This design was run with a modified .lib file in place of the original IHP SG13G2 PDK's. Gate delays, capacitances and power were changed (see the excerpt below), so these are not the results of the original IHP SG13G2. The PDK's .lef, .gds and wire RC files are unchanged.

## src/rtl/frame_scheduler.sv

```systemverilog
// Per-frame sequencer: frame strobe -> painter start/done -> optional game tick -> runner ack.
// Tracks dropped (overrun) frames and aborts a hung painter via a watchdog; all outputs registered.
`timescale 1ns/1ps
module frame_scheduler #(
  parameter int SLOW_DIV    = 2,
  parameter int WDOG_CYCLES = 1000000,
  parameter int OVR_W       = 8
) (
  input  logic             clk,
  input  logic             rst,
  input  logic             frame_start,
  input  logic             slow,
  input  logic             jump_in,
  input  logic             duck_in,
  output logic             paint_start,
  input  logic             paint_done,
  output logic             tick,
  output logic             tick_jump,
  output logic             tick_duck,
  input  logic             tick_ack,
  output logic             busy,
  output logic [OVR_W-1:0] overrun_cnt,
  output logic             timeout_err,
  output logic [15:0]      frame_cnt
);

  localparam int DIV_W  = $clog2(SLOW_DIV);
  localparam int WDOG_W = $clog2(WDOG_CYCLES + 1);
  localparam logic [DIV_W-1:0]  DIV_LAST  = DIV_W'(SLOW_DIV - 1);
  localparam logic [WDOG_W-1:0] WDOG_LAST = WDOG_W'(WDOG_CYCLES - 1);

  typedef enum logic [1:0] {IDLE, PAINT, TICK, WAIT_ACK} state_t;

  state_t              state;
  logic                jump_pend;
  logic                duck_pend;
  logic [DIV_W-1:0]    div_cnt;
  logic [WDOG_W-1:0]   wdog;

  always_ff @(posedge clk or posedge rst) begin
    if (rst) begin
      state       <= IDLE;
      paint_start <= 1'b0;
      tick        <= 1'b0;
      tick_jump   <= 1'b0;
      tick_duck   <= 1'b0;
      busy        <= 1'b0;
      overrun_cnt <= '0;
      timeout_err <= 1'b0;
      frame_cnt   <= '0;
      jump_pend   <= 1'b0;
      duck_pend   <= 1'b0;
      div_cnt     <= '0;
      wdog        <= '0;
    end else begin
      paint_start <= 1'b0;
      tick        <= 1'b0;
      if (jump_in) jump_pend <= 1'b1;
      if (duck_in) duck_pend <= 1'b1;
      if (!slow) div_cnt <= '0;

      // Any strobe outside IDLE is a dropped frame, including the cycle we leave WAIT_ACK.
      if (frame_start && state != IDLE && overrun_cnt != {OVR_W{1'b1}})
        overrun_cnt <= overrun_cnt + OVR_W'(1);

      case (state)
        IDLE: begin
          wdog <= '0;
          if (frame_start) begin
            state       <= PAINT;
            busy        <= 1'b1;
            paint_start <= 1'b1;
          end
        end
        PAINT: begin
          wdog <= wdog + WDOG_W'(1);
          // wdog==0 marks the first PAINT cycle, where paint_done is still the previous frame's level.
          if (wdog != '0 && paint_done) begin
            if (slow && div_cnt != DIV_LAST) begin
              div_cnt <= div_cnt + DIV_W'(1);
              state   <= IDLE;
              busy    <= 1'b0;
            end else begin
              if (slow) div_cnt <= '0;
              state     <= TICK;
              tick      <= 1'b1;
              tick_jump <= jump_pend;
              tick_duck <= duck_pend;
              jump_pend <= jump_in;
              duck_pend <= duck_in;
            end
          end else if (wdog == WDOG_LAST) begin
            timeout_err <= 1'b1;
            state       <= IDLE;
            busy        <= 1'b0;
          end
        end
        TICK: begin
          state <= WAIT_ACK;
        end
        WAIT_ACK: begin
          if (tick_ack) begin
            frame_cnt <= frame_cnt + 16'd1;
            state     <= IDLE;
            busy      <= 1'b0;
          end
        end
        default: begin
          state <= IDLE;
          busy  <= 1'b0;
        end
      endcase
    end
  end

endmodule
```

## config.mk

```make
export PLATFORM = ihp-sg13g2
export DESIGN_NAME = frame_scheduler
export DESIGN_NICKNAME = d
export VERILOG_FILES = /design/src/rtl/frame_scheduler.sv
export SDC_FILE = /design/constraint.sdc
export NUM_CORES = 1
export LEC_CHECK = 0
export ABC_AREA = 1
export BUFFER_PORTS_ARGS = -buffer_cell sg13g2_buf_2
export CAP_MARGIN = 25
export CORE_MARGIN = 20
export CORE_UTILIZATION = 30
export CTS_BUF_LIST = sg13g2_buf_2
export DETAILED_ROUTE_END_ITERATION = 8
export HOLD_SLACK_MARGIN = 0.12
export LIB_FILES = /design/modified/sg13g2_stdcell_typ_1p20V_25C.lib
export PLACE_DENSITY = 0.51
export SLEW_MARGIN = 25
export SYNTH_ARGS = -nofsm -noshare
export SYNTH_HDL_FRONTEND = slang
export SYNTH_SLANG_ARGS = --single-unit
```

## constraint.sdc

```tcl
create_clock -name clk -period 3.5 [get_ports clk]
set_input_delay 0.525 -clock clk [delete_from_list [all_inputs] [get_ports clk]]
set_output_delay 0.525 -clock clk [all_outputs]
set_load 0.05 [all_outputs]
```

## ihp-sg13g2_excerpts/config.mk

```make
# From ihp-sg13g2/config.mk (excerpt)
# The design's config.mk overrides what is set with ?=.
export DONT_USE_CELLS += \
sg13g2_lgcp_1 \
sg13g2_sighold \
sg13g2_slgcp_1 \
sg13g2_dfrbp_2
export MIN_ROUTING_LAYER    ?= Metal2
export MAX_ROUTING_LAYER    ?= Metal5
```

## ihp-sg13g2_excerpts/tech.lef

```lef
# From ihp-sg13g2/lef/sg13g2_tech.lef (excerpt)
LAYER Metal1
  TYPE ROUTING ;
  DIRECTION HORIZONTAL ;
  PITCH 0.42 ;
  WIDTH 0.16 ;
END Metal1
LAYER Metal2
  TYPE ROUTING ;
  DIRECTION VERTICAL ;
  PITCH 0.48 ;
  WIDTH 0.20 ;
END Metal2
LAYER Metal3
  TYPE ROUTING ;
  DIRECTION HORIZONTAL ;
  PITCH 0.42 ;
  WIDTH 0.20 ;
END Metal3
LAYER Metal4
  TYPE ROUTING ;
  DIRECTION VERTICAL ;
  PITCH 0.48 ;
  WIDTH 0.20 ;
END Metal4
LAYER Metal5
  TYPE ROUTING ;
  DIRECTION HORIZONTAL ;
  PITCH 0.42 ;
  WIDTH 0.20 ;
END Metal5
# From ihp-sg13g2/lef/sg13g2_stdcell.lef (excerpt)
SITE CoreSite
  CLASS CORE ;
  SIZE 0.48 BY 3.78 ;
END CoreSite
```

## ihp-sg13g2_excerpts/setRC.tcl

```tcl
# From ihp-sg13g2/setRC.tcl (excerpt)
# kohm/um and pF/um, for estimates until the routed wires are extracted.
set_layer_rc -layer Metal2 -resistance 2.53519E-03 -capacitance 1.69121E-04
set_layer_rc -layer Metal3 -resistance 1.54329E-03 -capacitance 1.82832E-04
set_layer_rc -layer Metal4 -resistance 6.31424E-04 -capacitance 1.66454E-04
set_layer_rc -layer Metal5 -resistance 6.84051E-04 -capacitance 8.57431E-05
set_wire_rc -signal -resistance 2.07259E-03 -capacitance 1.73072E-04
set_wire_rc -clock -resistance 2.48603E-03 -capacitance 1.44812E-04
```

## ihp-sg13g2_excerpts/modified/cells.lib

```liberty
/* modified .lib (not the original values) */
/* Excerpt of the modified library that the flow read. Cells: for some kinds of gate, the type with
   the most total area after synthesis. Some cells of the worst setup path after layout are
   included. Delay tables are given for some arcs of that path, cut to the rows and columns near its
   slews and loads. Of an arc's conditions, only those that set its delay on the path are kept. The
   other tables are samples, cut to their first index points. Other cells, attributes and tables are
   omitted. */
/* /design/modified/sg13g2_stdcell_typ_1p20V_25C.lib (modified) */
library (sg13g2_stdcell_typ_1p20V_25C) {
  delay_model : table_lookup;
  capacitive_load_unit (1,pf);
  leakage_power_unit : "1pW";
  time_unit : "1ns";
  voltage_unit : "1V";
  nom_voltage : 1.2;
  power_lut_template (POWER_7x7ds1) {
    variable_1 : input_transition_time;
    variable_2 : total_output_net_capacitance;
  }
  lu_table_template (TIMING_DELAY_7x7ds1) {
    variable_1 : input_net_transition;
    variable_2 : total_output_net_capacitance;
  }
  power_lut_template (passive_POWER_7x1ds1) {
    variable_1 : input_transition_time;
  }
  cell (sg13g2_a21oi_1) {
    area : 9.072;
    cell_leakage_power : 43.5013;
    pin (Y) {
      direction : "output";
      function : "!((A1*A2)+B1)";
      timing () {
        related_pin : "A1";
        timing_sense : negative_unate;
        timing_type : combinational;
        cell_rise (TIMING_DELAY_7x7ds1) {
          index_1 ("0.0186, 0.0966, 0.174");
          index_2 ("0.001, 0.0234");
          values ( \
            "0.0614524, 0.234101", \
            "0.0951686, 0.276622", \
            "0.113625, 0.312372" \
          );
        }
      }
    }
    pin (A1) {
      direction : "input";
      capacitance : 0.00259197;
      rise_capacitance : 0.00256789;
      fall_capacitance : 0.00261605;
    }
    pin (A2) {
      direction : "input";
      capacitance : 0.00262256;
      rise_capacitance : 0.00266241;
      fall_capacitance : 0.00258272;
    }
    pin (B1) {
      direction : "input";
      capacitance : 0.00247533;
      rise_capacitance : 0.00253597;
      fall_capacitance : 0.0024147;
    }
  }
  cell (sg13g2_and2_1) {
    area : 9.072;
    cell_leakage_power : 83.9421;
    pin (X) {
      direction : "output";
      function : "(A*B)";
    }
    pin (A) {
      direction : "input";
      capacitance : 0.00236458;
      rise_capacitance : 0.00236626;
      fall_capacitance : 0.00236289;
    }
    pin (B) {
      direction : "input";
      capacitance : 0.00235859;
      rise_capacitance : 0.00240823;
      fall_capacitance : 0.00230895;
    }
  }
  cell (sg13g2_and3_2) {
    area : 12.7008;
    pin (X) {
      direction : "output";
      function : "(A*B*C)";
      timing () {
        related_pin : "B";
        timing_sense : positive_unate;
        timing_type : combinational;
        cell_rise (TIMING_DELAY_7x7ds1) {
          index_1 ("0.0186, 0.0966");
          index_2 ("0.001, 0.0468");
          values ( \
            "0.124727, 0.216345", \
            "0.158192, 0.250219" \
          );
        }
      }
    }
    pin (A) {
      direction : "input";
      capacitance : 0.00237565;
      rise_capacitance : 0.00237218;
      fall_capacitance : 0.00237912;
    }
    pin (B) {
      direction : "input";
      capacitance : 0.00234728;
      rise_capacitance : 0.00239087;
      fall_capacitance : 0.00230369;
    }
    pin (C) {
      direction : "input";
      capacitance : 0.00235089;
      rise_capacitance : 0.00240494;
      fall_capacitance : 0.00229684;
    }
  }
  cell (sg13g2_buf_1) {
    area : 7.2576;
    cell_leakage_power : 75.0156;
    pin (X) {
      direction : "output";
      function : "A";
      timing () {
        related_pin : "A";
        timing_sense : positive_unate;
        timing_type : combinational;
        cell_fall (TIMING_DELAY_7x7ds1) {
          index_1 ("0.0966, 0.174, 0.3294");
          index_2 ("0.001, 0.0234, 0.039, 0.0648");
          values ( \
            "0.0786428, 0.130765, 0.162918, 0.215763", \
            "0.0969873, 0.150387, 0.18264, 0.235626", \
            "0.122107, 0.179022, 0.211188, 0.264232" \
          );
        }
      }
    }
    pin (A) {
      direction : "input";
      capacitance : 0.00205968;
      rise_capacitance : 0.00208638;
      fall_capacitance : 0.00203299;
    }
  }
  cell (sg13g2_dfrbpq_1) {
    area : 48.9888;
    cell_leakage_power : 188.891;
    pin (Q) {
      direction : "output";
      function : "IQ";
      timing () {
        related_pin : "CLK";
        timing_sense : non_unate;
        timing_type : rising_edge;
        cell_rise (TIMING_DELAY_7x7ds1) {
          index_1 ("0.0186, 0.0966, 0.174");
          index_2 ("0.001, 0.0234");
          values ( \
            "0.221963, 0.31461", \
            "0.275314, 0.368777", \
            "0.311764, 0.405055" \
          );
        }
      }
    }
    pin (CLK) {
      direction : "input";
      capacitance : 0.00252041;
      rise_capacitance : 0.00270211;
      fall_capacitance : 0.00230842;
      internal_power () {
        rise_power (passive_POWER_7x1ds1) {
          index_1 ("0.0186, 0.0966");
          values ( \
            "0.00850604, 0.00820859" \
          );
        }
      }
    }
    pin (D) {
      direction : "input";
      capacitance : 0.00129185;
      rise_capacitance : 0.00128267;
      fall_capacitance : 0.00130105;
    }
    pin (RESET_B) {
      direction : "input";
      capacitance : 0.00462886;
      rise_capacitance : 0.0046379;
      fall_capacitance : 0.00462133;
    }
    ff (IQ,IQN) {
      clear : "RESET_B'";
      clocked_on : "CLK";
      next_state : "D";
    }
  }
  cell (sg13g2_inv_1) {
    area : 5.4432;
    cell_leakage_power : 37.8019;
    pin (Y) {
      direction : "output";
      function : "!(A)";
      timing () {
        related_pin : "A";
        timing_sense : negative_unate;
        timing_type : combinational;
        cell_rise (TIMING_DELAY_7x7ds1) {
          index_1 ("0.0186, 0.0966, 0.174");
          index_2 ("0.001, 0.0234");
          values ( \
            "0.0294075, 0.121403", \
            "0.0569618, 0.182152", \
            "0.0707268, 0.230273" \
          );
        }
      }
      internal_power () {
        related_pin : "A";
        rise_power (POWER_7x7ds1) {
          index_1 ("0.0186, 0.0966");
          index_2 ("0.001, 0.0234, 0.039");
          values ( \
            "0.000941389, 0.00121057, 0.00120687", \
            "0.00094111, 0.00106073, 0.00110826" \
          );
        }
      }
    }
    pin (A) {
      direction : "input";
      capacitance : 0.00309685;
      rise_capacitance : 0.00315274;
      fall_capacitance : 0.00304097;
    }
  }
  cell (sg13g2_mux2_1) {
    area : 18.144;
    cell_leakage_power : 100.999;
    pin (X) {
      direction : "output";
      function : "(!S*A0)+(S*A1)";
      timing () {
        related_pin : "A0";
        timing_sense : positive_unate;
        timing_type : combinational;
        cell_rise (TIMING_DELAY_7x7ds1) {
          index_1 ("0.0186, 0.0966, 0.174");
          index_2 ("0.001, 0.0234, 0.039");
          values ( \
            "0.0785401, 0.148746, 0.192875", \
            "0.113845, 0.184382, 0.228606", \
            "0.13787, 0.209294, 0.253661" \
          );
        }
      }
    }
    pin (A0) {
      direction : "input";
      capacitance : 0.00275274;
      rise_capacitance : 0.00279478;
      fall_capacitance : 0.0027107;
    }
    pin (A1) {
      direction : "input";
      capacitance : 0.00285576;
      rise_capacitance : 0.00289763;
      fall_capacitance : 0.0028139;
    }
    pin (S) {
      direction : "input";
      capacitance : 0.00499981;
      rise_capacitance : 0.00504562;
      fall_capacitance : 0.00495399;
    }
  }
  cell (sg13g2_nand2_1) {
    area : 7.2576;
    cell_leakage_power : 49.5598;
    pin (Y) {
      direction : "output";
      function : "!(A*B)";
    }
    pin (A) {
      direction : "input";
      capacitance : 0.00357855;
      rise_capacitance : 0.00363027;
      fall_capacitance : 0.00352683;
    }
    pin (B) {
      direction : "input";
      capacitance : 0.00369287;
      rise_capacitance : 0.00383908;
      fall_capacitance : 0.00354665;
    }
  }
  cell (sg13g2_nand3_1) {
    area : 9.072;
    pin (Y) {
      direction : "output";
      function : "!(A*B*C)";
      timing () {
        related_pin : "A";
        timing_sense : negative_unate;
        timing_type : combinational;
        cell_fall (TIMING_DELAY_7x7ds1) {
          index_1 ("0.0186, 0.0966, 0.174, 0.3294");
          index_2 ("0.001, 0.0234");
          values ( \
            "0.0628193, 0.257747", \
            "0.0992715, 0.310426", \
            "0.122455, 0.36083", \
            "0.154649, 0.445026" \
          );
        }
      }
    }
    pin (A) {
      direction : "input";
      capacitance : 0.00357091;
      rise_capacitance : 0.00361552;
      fall_capacitance : 0.00352631;
    }
    pin (B) {
      direction : "input";
      capacitance : 0.00373177;
      rise_capacitance : 0.00386249;
      fall_capacitance : 0.00360105;
    }
    pin (C) {
      direction : "input";
      capacitance : 0.00369417;
      rise_capacitance : 0.00384431;
      fall_capacitance : 0.00354403;
    }
  }
  cell (sg13g2_nor2_1) {
    area : 7.2576;
    cell_leakage_power : 47.2664;
    pin (Y) {
      direction : "output";
      function : "!(A+B)";
      internal_power () {
        related_pin : "B";
        rise_power (POWER_7x7ds1) {
          index_1 ("0.0186, 0.0966, 0.174");
          index_2 ("0.001, 0.0234");
          values ( \
            "0.00223291, 0.00265055", \
            "0.00214952, 0.00239736", \
            "0.00230356, 0.00237525" \
          );
        }
      }
    }
    pin (A) {
      direction : "input";
      capacitance : 0.0026758;
      rise_capacitance : 0.00265072;
      fall_capacitance : 0.00270088;
    }
    pin (B) {
      direction : "input";
      capacitance : 0.00256877;
      rise_capacitance : 0.00263364;
      fall_capacitance : 0.0025039;
    }
  }
  cell (sg13g2_nor3_2) {
    area : 16.3296;
    pin (Y) {
      direction : "output";
      function : "!(A+B+C)";
      timing () {
        related_pin : "C";
        timing_sense : negative_unate;
        timing_type : combinational;
        cell_rise (TIMING_DELAY_7x7ds1) {
          index_1 ("0.0966, 0.174, 0.3294, 0.6408");
          index_2 ("0.001, 0.0468");
          values ( \
            "0.102901, 0.418602", \
            "0.124011, 0.463903", \
            "0.153014, 0.551756", \
            "0.194928, 0.695464" \
          );
        }
      }
    }
    pin (A) {
      direction : "input";
      capacitance : 0.00506853;
      rise_capacitance : 0.00501064;
      fall_capacitance : 0.00512641;
    }
    pin (B) {
      direction : "input";
      capacitance : 0.00506158;
      rise_capacitance : 0.00506013;
      fall_capacitance : 0.00506303;
    }
    pin (C) {
      direction : "input";
      capacitance : 0.00490323;
      rise_capacitance : 0.00505397;
      fall_capacitance : 0.00475248;
    }
  }
  cell (sg13g2_o21ai_1) {
    area : 9.072;
    cell_leakage_power : 53.1888;
    pin (Y) {
      direction : "output";
      function : "!((A1+A2)*B1)";
      timing () {
        related_pin : "B1";
        timing_sense : negative_unate;
        timing_type : combinational;
        when : "(!A1 * A2)";
        cell_fall (TIMING_DELAY_7x7ds1) {
          index_1 ("0.0186, 0.0966, 0.174");
          index_2 ("0.001, 0.0234, 0.039");
          values ( \
            "0.0427455, 0.175589, 0.265559", \
            "0.0718462, 0.230867, 0.32219", \
            "0.0872991, 0.278121, 0.37564" \
          );
        }
      }
    }
    pin (A1) {
      direction : "input";
      capacitance : 0.00337155;
      rise_capacitance : 0.00346418;
      fall_capacitance : 0.00327892;
    }
    pin (A2) {
      direction : "input";
      capacitance : 0.0033406;
      rise_capacitance : 0.00352754;
      fall_capacitance : 0.00315366;
    }
    pin (B1) {
      direction : "input";
      capacitance : 0.00320963;
      rise_capacitance : 0.00329962;
      fall_capacitance : 0.00311964;
    }
  }
  cell (sg13g2_xnor2_1) {
    area : 14.5152;
    cell_leakage_power : 136.337;
    pin (Y) {
      direction : "output";
      function : "!(A^B)";
      timing () {
        related_pin : "A";
        timing_sense : non_unate;
        timing_type : combinational;
        cell_rise (TIMING_DELAY_7x7ds1) {
          index_1 ("0.0186, 0.0966, 0.174");
          index_2 ("0.001, 0.0234");
          values ( \
            "0.0897536, 0.307585", \
            "0.135197, 0.360662", \
            "0.163428, 0.406506" \
          );
        }
      }
    }
    pin (A) {
      direction : "input";
      capacitance : 0.00668993;
      rise_capacitance : 0.00672943;
      fall_capacitance : 0.00665043;
    }
    pin (B) {
      direction : "input";
      capacitance : 0.00605509;
      rise_capacitance : 0.00608044;
      fall_capacitance : 0.00602974;
    }
  }
}
```

(results with the modified .lib)
Cells and area after synthesis, for the excerpt's cell types

Instances and area:

| cell             | count | area of all instances (um2) |
|---|---|---|
| dfrbpq_1         | 55    | 2694.4 |
| nor2_1           | 44    | 319.3 |
| inv_1            | 46    | 250.4 |
| o21ai_1          | 26    | 235.9 |
| nand2_1          | 32    | 232.2 |
| a21oi_1          | 18    | 163.3 |
| xnor2_1          | 5     | 72.6 |
| nor3_2           | 4     | 65.3 |
| nand3_1          | 7     | 63.5 |
| and2_1           | 5     | 45.4 |
| mux2_1           | 2     | 36.3 |
| buf_1            | 3     | 21.8 |
| and3_2           | 1     | 12.7 |
| other types (10) | 35    | 386.5 |
| total            | 283   | 4599.5 |

Worst setup path after layout, arc by arc

With extracted wires. A load is pins plus wire; the timer also models wire resistance, so a delay can differ from the table's value at that load.

Path kind: register -> register
Clock arrival at the launching flip-flop: 0.2369 ns

Arc by arc:

| cell     | arc    | edge in and out | input wire delay (ns) | input transition (ns) | load capacitance (pF) | cell delay (ns) |
|---|---|---|---|---|---|---|
| dfrbpq_1 | CLK->Q | rise->rise      | 0.0000                | 0.0638                | 0.0138                | 0.3061 |
| and3_2   | B->X   | rise->rise      | 0.0000                | 0.0918                | 0.0128                | 0.1798 |
| nand3_1  | A->Y   | rise->fall      | 0.0001                | 0.0530                | 0.0170                | 0.2234 |
| nor3_2   | C->Y   | fall->rise      | 0.0002                | 0.2349                | 0.0188                | 0.2767 |
| nand3_1  | A->Y   | rise->fall      | 0.0002                | 0.2555                | 0.0180                | 0.3407 |
| nor3_2   | C->Y   | fall->rise      | 0.0002                | 0.2918                | 0.0188                | 0.2955 |
| nand3_1  | A->Y   | rise->fall      | 0.0001                | 0.2673                | 0.0168                | 0.3321 |
| nor3_2   | C->Y   | fall->rise      | 0.0002                | 0.2810                | 0.0180                | 0.2847 |
| nand3_1  | A->Y   | rise->fall      | 0.0002                | 0.2576                | 0.0028                | 0.1612 |
| buf_1    | A->X   | fall->fall      | 0.0000                | 0.1233                | 0.0235                | 0.1374 |
| nor2_1   | B->Y   | fall->rise      | 0.0004                | 0.0733                | 0.0066                | 0.1285 |
| nand2b_1 | A_N->Y | rise->rise      | 0.0000                | 0.1164                | 0.0049                | 0.1463 |
| o21ai_1  | B1->Y  | rise->fall      | 0.0000                | 0.0648                | 0.0025                | 0.0702 |

Arrival: 3.1213 ns
Data required time: 3.5582 ns
Setup slack: 0.4369 ns

(results with the modified .lib)
==> impl_results.md <==
* Placed cells at 330
* Initial Utilization at 30.8%
* Distinct cells, synth at 23
* Routed Antenna Nets at 0
* CP Class: flip-flop to flip-flop
* Int Power at roughly 0.9 mW
* CP most frequent cell: nand3_1
* Worst-Margin Slew at just under 0.4 ns
* Fin Setup TNS at 0 ns
* Clock sink total at 55
* H-tree Lvls at 3
* Top-Level Pins at 38
* Final Total Pwr at 1.33 mW
* Sequential cell area fraction in the yosys report at about three fifths
* Fin. max-slew vios at 0
* Comb pwr share at a little over a quarter
* Net Sw Frac at ~33%
* CP max FO at 5
* Utilization after layout at around a third
* Placed cell area at 0.00501 sq mm
* Final non-filler cell total at 340
* Max-Cap Viols at 0
* Switching pwr at 0.441 mW
* Via-to-Cell Ratio at 5.59
* Post-Synthesis Cells at 283
* VDD IR max at 3.72 mV
* Worst path slowest cell: nand3_1
* Final min period at 3.06 ns
* DRC Markers at 0
* Setup ws final at between 0.4 and 0.5 ns
* Synth warnings at 1
* Number of max-fanout violations in the final report at 0
* Max Buffers Root-to-Sink at 2
* Leakage at around 260 nW
* Detail Placement HPWL at 5940 um
* Fmax at approximately 330 MHz
* Die height at ~160 um
* Total Routed Length at 7570 um
* Delay of the slowest critical-path stage at between 0.3 and 0.4 ns
* Final #Nets at between 300 and 400
* Clock Skews at between 0.006 and 0.007 ns
* Number of gates resized after CTS at 0
* Die width at between 150 and 200 um
* First-pass GRT wire length at between 10000 and 15000 um
* Fraction of layout instances using a drive strength above 1 at 15.3%
* Total CTS buffers at 9
* Syn_area_per_cell at around 16 sq um
* DR iter-0 viols at 36
* DP Worst Slack at about 0.46 ns
* CTS tree: built
* Crit path arrival time at approximately 3.1 ns
* Routability Congestion at 0.488
* Endpoints failing setup at 0
* GRT Overall Usage at 4.14%
* Clock Latency Late Sink at around 0.24 ns
* Yosys reg bits at between 50 and 60
* DRT Pass-1 Iters at 4
* Core Footprint at ~0.015 sq mm
* RSZ-0062 raised after global routing: false
* Min-delay worst type: flip-flop to flip-flop
* Ant diodes at 0
* Sequential Power Share at between 60 and 70%
* Hold Slack at 0.422 ns
* Hold Violations, Final at 0
* Die ar. at between 0.02 and 0.03 sq mm
* Syn nets at ~290
* Max-slew headroom at 84.6%
* Crit. End Element: flip-flop
* Largest net degree at the start of global routing at 9
* Site Rows at 32
* Via count at 1899
* GRT Residual Overflow at 0
* Status: complete, no violations
* Synth Cell Area at 0.00460 sq mm
* Initial antenna violation count at 0
* Post-CTS Hold Buffers at 0
* Critical Path Start Type: flip-flop
* Clock power frac at around 12%
* Root buf cell: buf_2
* Drt wl/cell at between 20 and 25 um
* Well-tap cell count at 0
* Setup Fix Bufs, Post-CTS at 0
* Pwr/cell area at 260 mW/mm^2
* CP cell instances: and3_2 -> nand3_1 -> nor3_2 -> nand3_1 -> nor3_2 -> nand3_1 -> nor3_2 -> nand3_1 -> buf_1 -> nor2_1 -> nand2b_1 -> o21ai_1
* Clock-pin slew on the worst setup and hold paths at 0.06 ns
* Post-route cell area at around 0.005 sq mm
* Port bufs at 37
* Area growth from synthesis to layout at 10.8%
* CP Data Required Time at 3.56 ns
* Final worst path period share at 87.5%
* Number of global-route vias before repair at ~2100
## synth_stat cells
library cell / number / area (sq um)
and3_1: 1 / 12.7
a21oi_1: 18 / 163
nand4_1: 4 / 43.5
nor4_1: 4 / 43.5
xor2_1: 3 / 43.5
dfrbpq_1: 55 / 2690
nor2b_1: 6 / 54.4
nor2_1: 44 / 319
nor3_2: 4 / 65.3
nand2b_1: 6 / 54.4
and3_2: 1 / 12.7
buf_1: 3 / 21.8
nand2_1: 32 / 232
a221oi_1: 1 / 14.5
mux2_1: 2 / 36.3
nand3_1: 7 / 63.5
xnor2_1: 5 / 72.6
a21o_1: 5 / 63.5
and4_1: 2 / 29.0
and2_1: 5 / 45.4
inv_1: 46 / 250
o21ai_1: 26 / 236
nor3_1: 3 / 27.2
## cell usage in the layout (no fill, tap or decap)
master	instances
xor2_1	3
nand4_1	4
mux2_1	2
a221oi_1	1
and2_1	5
nor3_2	4
xnor2_1	5
and4_1	2
a21o_1	5
nand2b_1	6
nor4_1	4
buf_1	13
buf_2	47
dfrbpq_1	55
a21oi_1	18
o21ai_1	26
nand3_1	7
and3_1	1
inv_1	46
nor2_1	44
nor3_1	3
nor2b_1	6
and3_2	1
nand2_1	32
## flip-flops by register name (all words and copies together), names as in the netlist
register,count
div_cnt,1
wdog,20
busy,1
paint_start,1
state,2
tick,1
tick_duck,1
frame_cnt,16
jump_pend,1
timeout_err,1
overrun_cnt,8
duck_pend,1
tick_jump,1
## path summary, 6_finish.rpt
path,slack [ns],to,depth (start not counted),start
max,0.44,wdog[17],12,wdog[1]
min,0.42,timeout_err,1,timeout_err
max reg2reg,0.44,wdog[17],12,wdog[1]
min reg2reg,0.42,timeout_err,1,timeout_err
max in group asynchronous,2.15,wdog[0],5,rst
min in group asynchronous,0.69,frame_cnt[10],2,rst
## cell type report
| class | count | area [sq um] |
|---|---|---|
| Clock buffer | 10 | 90.7 |
| Fill cell | 989 | 9820 |
| Inverter | 46 | 250 |
| Multi-Input combinational cell | 179 | 1630 |
| Sequential cell | 55 | 2690 |
| Timing Repair Buffer | 50 | 430 |
## worst max-delay path: cells and delay by family (launching register included)
kind | cells | cell delay, ns
flip-flops | 1 | 0.31
buffers and inverters | 1 | 0.14
AO/OA/AOI/OAI | 1 | 0.07
AND/OR/NAND/NOR | 10 | 2.37
## power groups by stage
stage / registers [mW] / clock network (mW) / logic (mW)
2_1_floorplan: 0.938 / 0 / 0.150
4_1_cts: 0.814 / 0.164 / 0.371
6_report: 0.813 / 0.152 / 0.360
3_5_place_dp: 0.827 / 0 / 0.370
5_1_grt: 0.824 / 0.186 / 0.403
3_3_place_gp: 0.826 / 0 / 0.368
## cells by family (layout without fill, tap and decap cells)
logic type | after synthesis | after routing | share of synthesized area, %
buffers and inverters | 49 | 106 | 5.92
multiplexers | 2 | 2 | 0.789
AND/OR/NAND/NOR | 119 | 119 | 21.8
flip-flops | 55 | 55 | 58.6
AO/OA/AOI/OAI | 50 | 50 | 10.4
XOR/XNOR | 8 | 8 | 2.52
## per-layer routing
layer / global-route usage (%) / wire [um]
Metal3: 6.78 / 3430
Metal4: 0 / 18
Metal5: 0 / 0
Metal2: 10.2 / 4110
(Power assumes the default switching activity.)
